[config.mk]
export PLATFORM = ihp-sg13g2
export DESIGN_NAME = instr_loader_flat
export DESIGN_NICKNAME = d
export VERILOG_FILES = /design/src/rtl/instr_loader_if.sv /design/src/rtl/instr_loader.sv /design/src/flat_wrapper.sv
export SDC_FILE = /design/constraint.sdc
export NUM_CORES = 1
export LEC_CHECK = 0
export ABC_AREA = 1
export BUFFER_PORTS_ARGS = -buffer_cell sg13g2_buf_2
export CAP_MARGIN = 20
export CORE_MARGIN = 20
export CORE_UTILIZATION = 51
export CTS_CLUSTER_SIZE = 6
export DETAILED_ROUTE_END_ITERATION = 8
export PLACE_DENSITY = 0.78
export SLEW_MARGIN = 15
export SYNTH_ARGS = -nofsm -noshare
export SYNTH_HDL_FRONTEND = slang
export SYNTH_SLANG_ARGS = --single-unit
[constraint.sdc]
create_clock -name clk -period 1.6 [get_ports clk]
set_input_delay 0.4 -clock clk [delete_from_list [all_inputs] [get_ports clk]]
set_output_delay 0.4 -clock clk [all_outputs]
set_load 0.02 [all_outputs]
[src/rtl/instr_loader_if.sv]
// Byte-stream loader bus: host byte source, load control, and instruction memory write port.
// master = host/testbench side, slave = the loader itself.
interface instr_loader_if #(
    parameter int ADDR_WIDTH = 8
);
    logic                  start;
    logic [ADDR_WIDTH-1:0] base_addr;
    logic [ADDR_WIDTH:0]   len;
    logic                  in_valid;
    logic [7:0]            in_data;
    logic                  in_ready;
    logic                  mem_we;
    logic [ADDR_WIDTH-1:0] mem_addr;
    logic [15:0]           mem_wdata;
    logic                  busy;
    logic                  cpu_hold;
    logic                  done;
    logic [15:0]           checksum;

    modport master (
        output start, base_addr, len, in_valid, in_data,
        input  in_ready, mem_we, mem_addr, mem_wdata, busy, cpu_hold, done, checksum
    );

    modport slave (
        input  start, base_addr, len, in_valid, in_data,
        output in_ready, mem_we, mem_addr, mem_wdata, busy, cpu_hold, done, checksum
    );
endinterface

[src/rtl/instr_loader.sv]
// Assembles big-endian byte pairs into 16-bit instruction words, writes them to consecutive
// instruction memory addresses, holds the CPU while loading and keeps an additive checksum.
module instr_loader #(
    parameter int ADDR_WIDTH = 8
) (
    input  logic           clk,
    input  logic           reset,
    instr_loader_if.slave  bus
);
    typedef enum logic [2:0] {
        S_IDLE  = 3'd0,
        S_HI    = 3'd1,
        S_LO    = 3'd2,
        S_WRITE = 3'd3,
        S_DONE  = 3'd4
    } state_t;

    state_t                r_state;
    state_t                w_state_next;
    logic [ADDR_WIDTH-1:0] r_addr;
    logic [ADDR_WIDTH-1:0] r_mem_addr;
    logic [ADDR_WIDTH:0]   r_remaining;
    logic [7:0]            r_hi;
    logic [15:0]           r_mem_wdata;
    logic [15:0]           r_checksum;
    logic                  w_in_ready;
    logic                  w_mem_we;
    logic                  w_busy;
    logic                  w_done;

    always_ff @(posedge clk) begin
        if (reset) begin
            r_state <= S_IDLE;
        end else begin
            r_state <= w_state_next;
        end
    end

    always_comb begin
        w_state_next = r_state;
        w_in_ready   = 1'b0;
        w_mem_we     = 1'b0;
        w_busy       = 1'b1;
        w_done       = 1'b0;
        case (r_state)
            S_IDLE: begin
                w_busy = 1'b0;
                if (bus.start) begin
                    w_state_next = (bus.len != '0) ? S_HI : S_DONE;
                end
            end
            S_HI: begin
                w_in_ready = 1'b1;
                if (bus.in_valid) begin
                    w_state_next = S_LO;
                end
            end
            S_LO: begin
                w_in_ready = 1'b1;
                if (bus.in_valid) begin
                    w_state_next = S_WRITE;
                end
            end
            S_WRITE: begin
                w_mem_we = 1'b1;
                // Exactly one word left means this write is the last one.
                w_state_next = (r_remaining != (ADDR_WIDTH+1)'(1)) ? S_HI : S_DONE;
            end
            S_DONE: begin
                w_done       = 1'b1;
                w_state_next = S_IDLE;
            end
            default: begin
                w_busy       = 1'b0;
                w_state_next = S_IDLE;
            end
        endcase
    end

    // mem_addr/mem_wdata are captured together with the low byte, so they stay put between writes.
    always_ff @(posedge clk) begin
        if (reset) begin
            r_addr      <= '0;
            r_mem_addr  <= '0;
            r_remaining <= '0;
            r_hi        <= '0;
            r_mem_wdata <= '0;
            r_checksum  <= '0;
        end else begin
            case (r_state)
                S_IDLE: begin
                    if (bus.start) begin
                        r_addr      <= bus.base_addr;
                        r_remaining <= bus.len;
                        r_checksum  <= '0;
                    end
                end
                S_HI: begin
                    if (bus.in_valid) begin
                        r_hi <= bus.in_data;
                    end
                end
                S_LO: begin
                    if (bus.in_valid) begin
                        r_mem_wdata <= {r_hi, bus.in_data};
                        r_mem_addr  <= r_addr;
                    end
                end
                S_WRITE: begin
                    r_checksum  <= r_checksum + r_mem_wdata;
                    r_remaining <= r_remaining - (ADDR_WIDTH+1)'(1);
                    r_addr      <= r_addr + ADDR_WIDTH'(1);
                end
                default: begin
                end
            endcase
        end
    end

    assign bus.in_ready  = w_in_ready;
    assign bus.mem_we    = w_mem_we;
    assign bus.mem_addr  = r_mem_addr;
    assign bus.mem_wdata = r_mem_wdata;
    assign bus.busy      = w_busy;
    assign bus.cpu_hold  = w_busy;
    assign bus.done      = w_done;
    assign bus.checksum  = r_checksum;
endmodule
[src/flat_wrapper.sv]
// flat-port wrapper written by rule: the top's interface ports become plain ports
module instr_loader_flat 
#(
    parameter int ADDR_WIDTH = 8
)
  (clk, reset, bus_start, bus_base_addr, bus_len, bus_in_valid, bus_in_data, bus_in_ready, bus_mem_we, bus_mem_addr, bus_mem_wdata, bus_busy, bus_cpu_hold, bus_done, bus_checksum);
  instr_loader_if #(.ADDR_WIDTH(ADDR_WIDTH)) bus_i ();
  input  logic clk;
  input  logic reset;
  input wire logic [$bits(bus_i.start)-1:0] bus_start;
  input wire logic [$bits(bus_i.base_addr)-1:0] bus_base_addr;
  input wire logic [$bits(bus_i.len)-1:0] bus_len;
  input wire logic [$bits(bus_i.in_valid)-1:0] bus_in_valid;
  input wire logic [$bits(bus_i.in_data)-1:0] bus_in_data;
  output wire logic [$bits(bus_i.in_ready)-1:0] bus_in_ready;
  output wire logic [$bits(bus_i.mem_we)-1:0] bus_mem_we;
  output wire logic [$bits(bus_i.mem_addr)-1:0] bus_mem_addr;
  output wire logic [$bits(bus_i.mem_wdata)-1:0] bus_mem_wdata;
  output wire logic [$bits(bus_i.busy)-1:0] bus_busy;
  output wire logic [$bits(bus_i.cpu_hold)-1:0] bus_cpu_hold;
  output wire logic [$bits(bus_i.done)-1:0] bus_done;
  output wire logic [$bits(bus_i.checksum)-1:0] bus_checksum;
  assign bus_i.start = bus_start;
  assign bus_i.base_addr = bus_base_addr;
  assign bus_i.len = bus_len;
  assign bus_i.in_valid = bus_in_valid;
  assign bus_i.in_data = bus_in_data;
  assign bus_in_ready = bus_i.in_ready;
  assign bus_mem_we = bus_i.mem_we;
  assign bus_mem_addr = bus_i.mem_addr;
  assign bus_mem_wdata = bus_i.mem_wdata;
  assign bus_busy = bus_i.busy;
  assign bus_cpu_hold = bus_i.cpu_hold;
  assign bus_done = bus_i.done;
  assign bus_checksum = bus_i.checksum;
  instr_loader #(.ADDR_WIDTH(ADDR_WIDTH)) u_core (.clk(clk), .reset(reset), .bus(bus_i));
endmodule
==> reports/qor.csv, run 1 <==
metric;value;unit
Period minus WS final;1680;ps
htree depth;4;
port bufs;73;
Max VDD drop;7730;uV
leak pwr;310;nW
Slowest-stage cell, CP;dfrbpq_2;
Hold WS;226;ps
clk_skew;4.27;ps
largest net degree at the start of global routing;17;
Critical Path Source Type;register;
Rel. slew slack;86.5;%
#FFs+latches synth;68;
status;finished with violations;
Avg Cell Area, Syn;13.9;um2
Die Span Y;156;um
tapcells inserted;0;
Area Overhead vs Synth;31.1;%
post-synthesis cell type count;29;
Critical Path End;u_core.bus.checksum[4];
Synth Instances;497;
routed len/inst;20.8;um
Final setup viols;4;
Filler Cells Inserted;648;
first-pass GRT wire length;24100;um
Placed Instances;654;
GP Congestion;0.517;
Remaining DRCs;0;
Arr. time, crit path;1890;ps
share of post-route cells with drive strength above 1;19.1;%
period utilization;105;%
worst setup margin;-81.9;ps
worst-skew pair later-pin latency;330;ps
number of global-route vias before repair;3891;
CP Cell Sequence;nor2_2, o21ai_1, nand2_2, nand2_2, nand2_2, nand2_2, buf_1, buf_1, buf_1, buf_1, buf_1, buf_1, buf_1, buf_1, buf_1, buf_1, buf_1, a21oi_1, o21ai_1, a21oi_1;
Via density;5.51;
core area;13200;um2
CTS tree;built;
gr ovfl total;0;
Yosys warnings;1;
RR Startpoint;u_core.bus.mem_wdata[1];
RR Endpoint;u_core.bus.checksum[4];
First-pass DRT Iterations;5;
initial antenna violation count;0;
Root Driver;buf_4;
final WL;15200;um
maximum root-to-sink buffer count;2;
Worst-Margin Slew;339;ps
setup_tns;-159;ps
Reg area;3340;um2
Layout Nets;749;
die width;156;um
kind of critical path;register to register;
number of antenna diodes;0;
Metal2 wire length;8330;um
CTS clk-pin slew, worst paths;30;ps
reg2reg setup slack;-80;ps
DP Wirelength;11200;um
Metal3 Wirelength;5840;um
Hold Path Depth;2;
pwr/cell area;520;nW/um2
First DRT Iteration DRCs;272;
I/O Pins;74;
Total Power;4.71;mW
Setup crit end kind;register;
Reg2Reg Depth;20;
worst path required time;1810;ps
Metal4 wire length;1060;um
max-fanout violation count;1;
Seq/Total Area, Yosys;48.2;%
crit-path max FO;4;
failing checks;fanout limit, setup timing;
Final Slew Violations;0;
cell mode on critical path;buf_1;
Layout Cells excl Fill;733;
CTS Sinks;68;
RSZ-0062 raised after global routing;true;
area of the multi-input gates;2980;um2
initial core utilization;52.5;%
gr usage total;8.65;%
# rows;30;
CTS Buf Count;17;
Worst Setup SP;u_core.bus.mem_wdata[1];
Final Hold Fails;0;
Post-Place Worst Slack;-50.2;ps
HP Class;primary input to register;
Critical Path Max Stage Delay;210;ps
post-route ant nets;0;
max capacitance violation total;0;
via count;4039;
die area;24500;um2
Mapped Area;6910;um2
Max Clk Rate;595;MHz
state kept, by name (all words and copies together) (netlist names):
| register | count |
|---|---|
| u_core.r_remaining | 9 |
| u_core.bus.mem_wdata | 16 |
| u_core.bus.checksum | 16 |
| u_core.bus.mem_addr | 8 |
| u_core.r_state | 3 |
| u_core.r_hi | 8 |
| u_core.r_addr | 8 |
power breakdown:
group | internal (mW) | switching [mW]
Sequential | 2.56 | 0.0936
Clock | 0.796 | 0.500
Combinational | 0.265 | 0.496
Total | 3.62 | 1.09
worst min path at each step:
stage,start,end,slack (ps)
floorplan,u_core.r_hi[0],u_core.r_hi[0],270
global placement,u_core.bus.mem_addr[4],u_core.bus.mem_addr[4],280
detailed placement,u_core.bus.mem_addr[1],u_core.bus.mem_addr[1],280
CTS,reset,u_core.r_remaining[2],220
global route,reset,u_core.r_remaining[0],200
finish,reset,u_core.r_remaining[2],230
through the flow:
step,util (%),instance area (um2)
floorplan,-,7400
global placement,62.1,8180
detailed placement,62.1,8180
CTS,68.1,8970
global route,68.8,9060
finish,68.8,9060
cell families (layout without fill, tap and decap cells):
| group | Yosys count | count (layout) | share of synthesized area [%] |
|---|---|---|---|
| and+or+nand+nor | 174 | 174 | 21.1 |
| DFF | 68 | 68 | 48.2 |
| other | 1 | 68 | 0.105 |
| xor gates and xnor gates | 5 | 5 | 1.05 |
| AOI/OAI and AO/OA | 149 | 149 | 20.7 |
| buffers and inverters | 100 | 269 | 8.87 |
layout make-up:
cell class / instances / area share, %
Sequential cell: 68 / 36.9
Clock buffer: 20 / 4.57
Inverter: 78 / 4.83
Tie cell: 68 / 5.45
Clock inverter: 12 / 0.721
Multi-Input combinational cell: 328 / 32.9
Timing Repair Buffer: 159 / 14.7
per-layer routing:
layer   part of all wire [%]  vias to the layer above  global-route usage, %
Metal1                     -                     2076                      -
Metal2                    55                     1776                   23.7
Metal3                    38                      187                   11.9
Metal4                   7.0                        0                  0.589
Metal5                     0                        -                      0
cells in the final DEF (no fill, tap or decap), types with 5 or more instances in the layout:
cell	instances
nand2_1	62
nand2b_1	5
buf_2	81
nor2_1	41
dfrbpq_2	5
nand2_2	20
dfrbpq_1	63
nor2b_1	5
a221oi_1	9
nand3_1	17
nand3b_1	5
nor3_1	6
buf_1	78
buf_8	17
inv_1	85
a22oi_1	6
tiehi	68
o21ai_1	51
a21oi_1	78
what timing repair did:
action,4_1_cts,5_1_grt
gates cloned,0,0
hold buffers,0,0
setup buffers,43,12
setup endpoints to repair,2,10
resized for setup,1,16
pin swaps,4,7
critical path, delay by kind of cell (launching register included):
kind	cells	cell delay [ps]
compound gates	4	350
buf+inv	11	720
flops	1	210
simple gates	5	280
synth_stat cells, drive strengths merged:
master | count | area [um2]
nand2 | 82 | 657
a21oi | 80 | 731
inv | 78 | 437
dfrbpq | 68 | 3330
o21ai | 51 | 463
nor2 | 45 | 337
buf | 22 | 176
nand3 | 17 | 154
a221oi | 9 | 131
nand2b | 7 | 74.4
a22oi | 6 | 65.1
nor2b | 6 | 58.1
nor3 | 6 | 54.4
nand3b | 5 | 63.5
a21o | 3 | 38.1
and2 | 3 | 27.2
xnor2 | 3 | 43.5
nor4 | 2 | 21.8
xor2 | 2 | 29.0
nand4 | 1 | 10.9
tiehi | 1 | 7.26
(Power assumes the default switching activity.)
==> inputs of run 2 (changes only) <==
CORE_UTILIZATION = 45   (was 51)
HOLD_SLACK_MARGIN = 0.02   (was not set)
PLACE_DENSITY = 0.7   (was 0.78)
==> run 2 against run 1 <==
Against the previous run:
- the flow still finishes with violations (fanout limit, setup timing)
- first-iteration DRC count down 40%
- clock-buffer cell count shrank 3
- worst hold slack better by 34 ps
- maximum frequency rose by 5.1%
- setup slack gained 82 ps
- combinational power down 0.9%
- global-route usage decreased by 1.3 points
- power fell by 0.60%
- clock power barely moved
- cell area is 1.9% lower
- sequential power is essentially flat
- via count fell by 7.2%
- largest cell class unchanged
- highest routed layer unchanged
==> reports/qor.csv, run 2 (same netlist as run 1, synthesis figures left out) <==
metric;value;unit
hold_buf cts;0;
core area;14900;um2
initial core utilization;46.3;%
Worst-Margin Slew;265;ps
# rows;32;
status;finished with violations;
grt Metal3 use;12.0;%
Max Clk Rate;625;MHz
post-route ant nets;0;
first-pass GRT wire length;22500;um
First-pass DRT Iterations;4;
grt Metal4 use;0.0857;%
initial antenna violation count;0;
most frequent cells in the layout;inv_1 (85), a21oi_1 (79), buf_2 (78);
period utilization;100;%
gr usage total;7.35;%
maximum root-to-sink buffer count;2;
CTS tree;built;
CTS Buf Count;17;
crit-path max FO;2;
pwr/cell area;527;nW/um2
Setup crit end kind;register;
failing checks;fanout limit, setup timing;
setup_tns;-0.0799;ps
Critical Path Source Type;register;
First DRT Iteration DRCs;163;
Via density;5.25;
Placed Instances;658;
gr ovfl total;0;
Arr. time, crit path;1810;ps
Hold WS;260;ps
worst-skew pair later-pin latency;330;ps
Period minus WS final;1600;ps
Remaining DRCs;0;
kind of critical path;register to register;
via count;3749;
post-route core utilization;59.6;%
Final setup viols;1;
Layout Nets;733;
share of post-route cells with drive strength above 1;18.6;%
Total Power;4.68;mW
Max VDD drop;8900;uV
CTS Sinks;68;
DP Area;8200;um2
RSZ-0062 raised after global routing;true;
CTS clk-pin slew, worst paths;30;ps
Final Slew Violations;0;
clk_skew;3.58;ps
number of global-route vias before repair;3687;
Layout Cells excl Fill;714;
worst path required time;1810;ps
worst setup margin;-0.0799;ps
GP Congestion;0.519;
most common cell after layout, fill and taps aside;inv_1;
grt Metal2 use;18.1;%
Final Cell Area;8890;um2
Area Overhead vs Synth;28.6;%
largest net degree at the start of global routing;17;
Die Span Y;164;um
max capacitance violation total;0;
DP Wirelength;11200;um
htree depth;4;
Most Used Layer, Global Route;Metal2;
Rel. slew slack;89.4;%
Final Hold Fails;0;
Post-Place Worst Slack;-54.8;ps
tapcells inserted;0;
die width;164;um
die area;26900;um2
max-fanout violation count;1;
Root Driver;buf_4;
final WL;14300;um
I/O Pins;74;
HP Class;primary input to register;
port bufs;73;
routed len/inst;20.1;um
number of antenna diodes;0;
leak pwr;414;nW
-- run 2: changes by cell type in the layout (fill, tap and decap cells not counted) --
cell / previous run / this run
buf_4: 3 / 2
a21oi_2: 2 / 1
buf_8: 17 / 16
buf_2: 81 / 78
dfrbpq_1: 63 / 64
buf_1: 78 / 64
a21oi_1: 78 / 79
dfrbpq_2: 5 / 4
-- run 2: final cells by class --
cell class                 instances  area, um2
sequential                        68       3340
tie                               68        494
clock inverter                    12       65.3
inverter                          78        437
multi-input combinational        328       2970
clock buffer                      17        392
timing repair buffer             143       1190
fill                             860       6030
-- run 2: worst max-delay path, cell delays in order (launching register included) --
cell and delay [ps]:
dfrbpq_2 190, nand2_2 60, o21ai_1 160, nand2_2 70, nand2_2 50, nand2_2 50, nand2_2 40, nand2_2 50
nand2_2 40, nand3_1 110, nand2_2 50, nand3_1 110, nand2_2 60, nand3_1 90, nand2_2 50, nand2_2 50
nand2_2 40, nand2_2 40, nand2_2 30, nand3_1 80, a21oi_2 70
-- run 2: routing by layer --
metal   wire length [um]  vias to the layer above
Metal5                 0                        -
Metal4               410                        0
Metal3              6340                       79
Metal2              7570                     1634
Metal1                 -                     2036
-- run 2: what timing repair did --
item	in CTS	in global routing
resized for setup	2	10
setup endpoints to repair	3	7
setup buffers	19	11
endpoints found under the hold margin	0	0
pin swaps	5	12
-- run 2: path summary, 6_finish.rpt --
kind	startpoint	to	slack [ps]	depth (start not counted)
max	u_core.bus.mem_wdata[0]	u_core.bus.checksum[14]	-0.08	20
min	bus_base_addr[6]	u_core.r_addr[6]	260	3
max reg2reg	u_core.bus.mem_wdata[0]	u_core.bus.checksum[14]	-0.08	20
min reg2reg	u_core.bus.mem_addr[4]	u_core.bus.mem_addr[4]	290	2
-- run 2: report_power, final --
part | internal (mW) | switching [mW]
clock | 0.775 | 0.501
sequential | 2.56 | 0.0920
combinational | 0.266 | 0.488
==> inputs of run 3 (changes only) <==
MAX_ROUTING_LAYER = Metal4   (was not set)
==> run 3 against run 2 <==
Against the previous run:
- the flow finishes with violations (fanout limit)
- clock skew barely moved
- non-clock buffer count did not move
- cell count did not move
- power barely moved
- sequential share of layout area did not move
- via count fell by 0.13%
- wire length barely moved
- largest power group unchanged
- highest routed layer unchanged
==> reports/qor.csv, run 3 (same netlist as run 1, synthesis figures left out) <==
metric;value;unit
max capacitance violation total;0;
Final setup viols;0;
worst-skew pair later-pin latency;330;ps
port bufs;73;
Period minus WS final;1600;ps
Area Overhead vs Synth;28.6;%
maximum root-to-sink buffer count;2;
worst path required time;1810;ps
number of global-route vias before repair;3733;
gr usage total;10.2;%
reg2reg setup slack;3;ps
tapcells inserted;0;
leak pwr;414;nW
First DRT Iteration DRCs;176;
Metal2 wire length;7580;um
first-pass GRT wire length;22500;um
DP Wirelength;11200;um
I/O Pins;74;
post-route ant nets;0;
kind of critical path;register to register;
core area;14900;um2
clk_skew;3.78;ps
Via density;5.24;
number of antenna diodes;0;
Final Slew Violations;0;
htree depth;4;
Rel. slew slack;89.8;%
Layout Cells excl Fill;714;
most common cell after layout, fill and taps aside;inv_1;
status;finished with violations;
die area;26900;um2
Die Span Y;164;um
Critical Path Source Type;register;
routed len/inst;20.1;um
GP Congestion;0.642;
DR top layer;Metal4;
post-route core utilization;59.6;%
Remaining DRCs;0;
crit-path max FO;2;
setup_tns;0;ps
gr ovfl total;0;
Metal4 wire length;406;um
max-fanout violation count;1;
HP Class;primary input to register;
final WL;14300;um
First-pass DRT Iterations;5;
largest net degree at the start of global routing;17;
most frequent cells in the layout;inv_1 (85), a21oi_1 (79), buf_2 (78);
CTS clk-pin slew, worst paths;30;ps
Metal3 Wirelength;6350;um
share of post-route cells with drive strength above 1;18.6;%
Layout Nets;733;
initial antenna violation count;0;
RSZ-0062 raised after global routing;true;
via count;3744;
CTS Sinks;68;
Max Clk Rate;626;MHz
failing checks;fanout limit;
Setup crit end kind;register;
Max VDD drop;8910;uV
period utilization;99.8;%
CTS Buf Count;17;
Root Driver;buf_4;
Worst-Margin Slew;257;ps
Final Hold Fails;0;
CTS tree;built;
Placed Instances;658;
Arr. time, crit path;1810;ps
# rows;32;
initial core utilization;46.3;%
pwr/cell area;526;nW/um2
Hold WS;260;ps
die width;164;um
[run 3: where the power goes]
part	internal [mW]	switching, mW
registers	2.56	0.0912
logic	0.266	0.489
clock network	0.775	0.498
total	3.60	1.08
[run 3: per-layer routing]
metal	vias up	track usage, %
Metal5	-	-
Metal4	0	0.0857
Metal3	74	12.0
Metal2	1633	18.0
Metal1	2037	-
[run 3: layout make-up]
type                    count  area [um2]
clock inverters            12        65.3
clock buffers              17         392
flip-flops and latches     68        3340
multi-input cells         328        2970
repair buffers            143        1190
fillers                   860        6030
inverters                  78         437
tie cells                  68         494
[run 3: worst paths after layout]
check | start | end | cells after the start
worst max-delay path | u_core.bus.mem_wdata[0] | u_core.bus.checksum[14] | 20
worst min-delay path | bus_base_addr[6] | u_core.r_addr[6] | 3
worst max register to register | u_core.bus.mem_wdata[0] | u_core.bus.checksum[14] | 20
worst min register to register | u_core.bus.mem_addr[4] | u_core.bus.mem_addr[4] | 2
[run 3: critical path: stages (launching register included)]
cell	delay (ps)
dfrbpq_2	190
nand2_2	60
o21ai_1	150
nand2_2	70
nand2_2	50
nand2_2	50
nand2_2	40
nand2_2	50
nand2_2	40
nand3_1	110
nand2_2	50
nand3_1	110
nand2_2	60
nand3_1	90
nand2_2	50
nand2_2	50
nand2_2	40
nand2_2	40
nand2_2	30
nand3_1	80
a21oi_2	70
[run 3: per-stage QoR]
step	worst slack [ps]	area (um2)	power (mW)
finish	2.57	8890	4.68
floorplan	0.907	7400	3.15
global placement	18.0	8200	3.39
global route	-112	8890	4.89
detailed placement	-54.8	8200	3.42
CTS	-36.5	8800	4.70
[run 3: what timing repair did]
action / in CTS / in global routing
pin swaps: 5 / 12
setup buffers: 19 / 11
gates resized for setup: 2 / 10
hold buffers: 0 / 0
setup endpoints to repair: 3 / 7
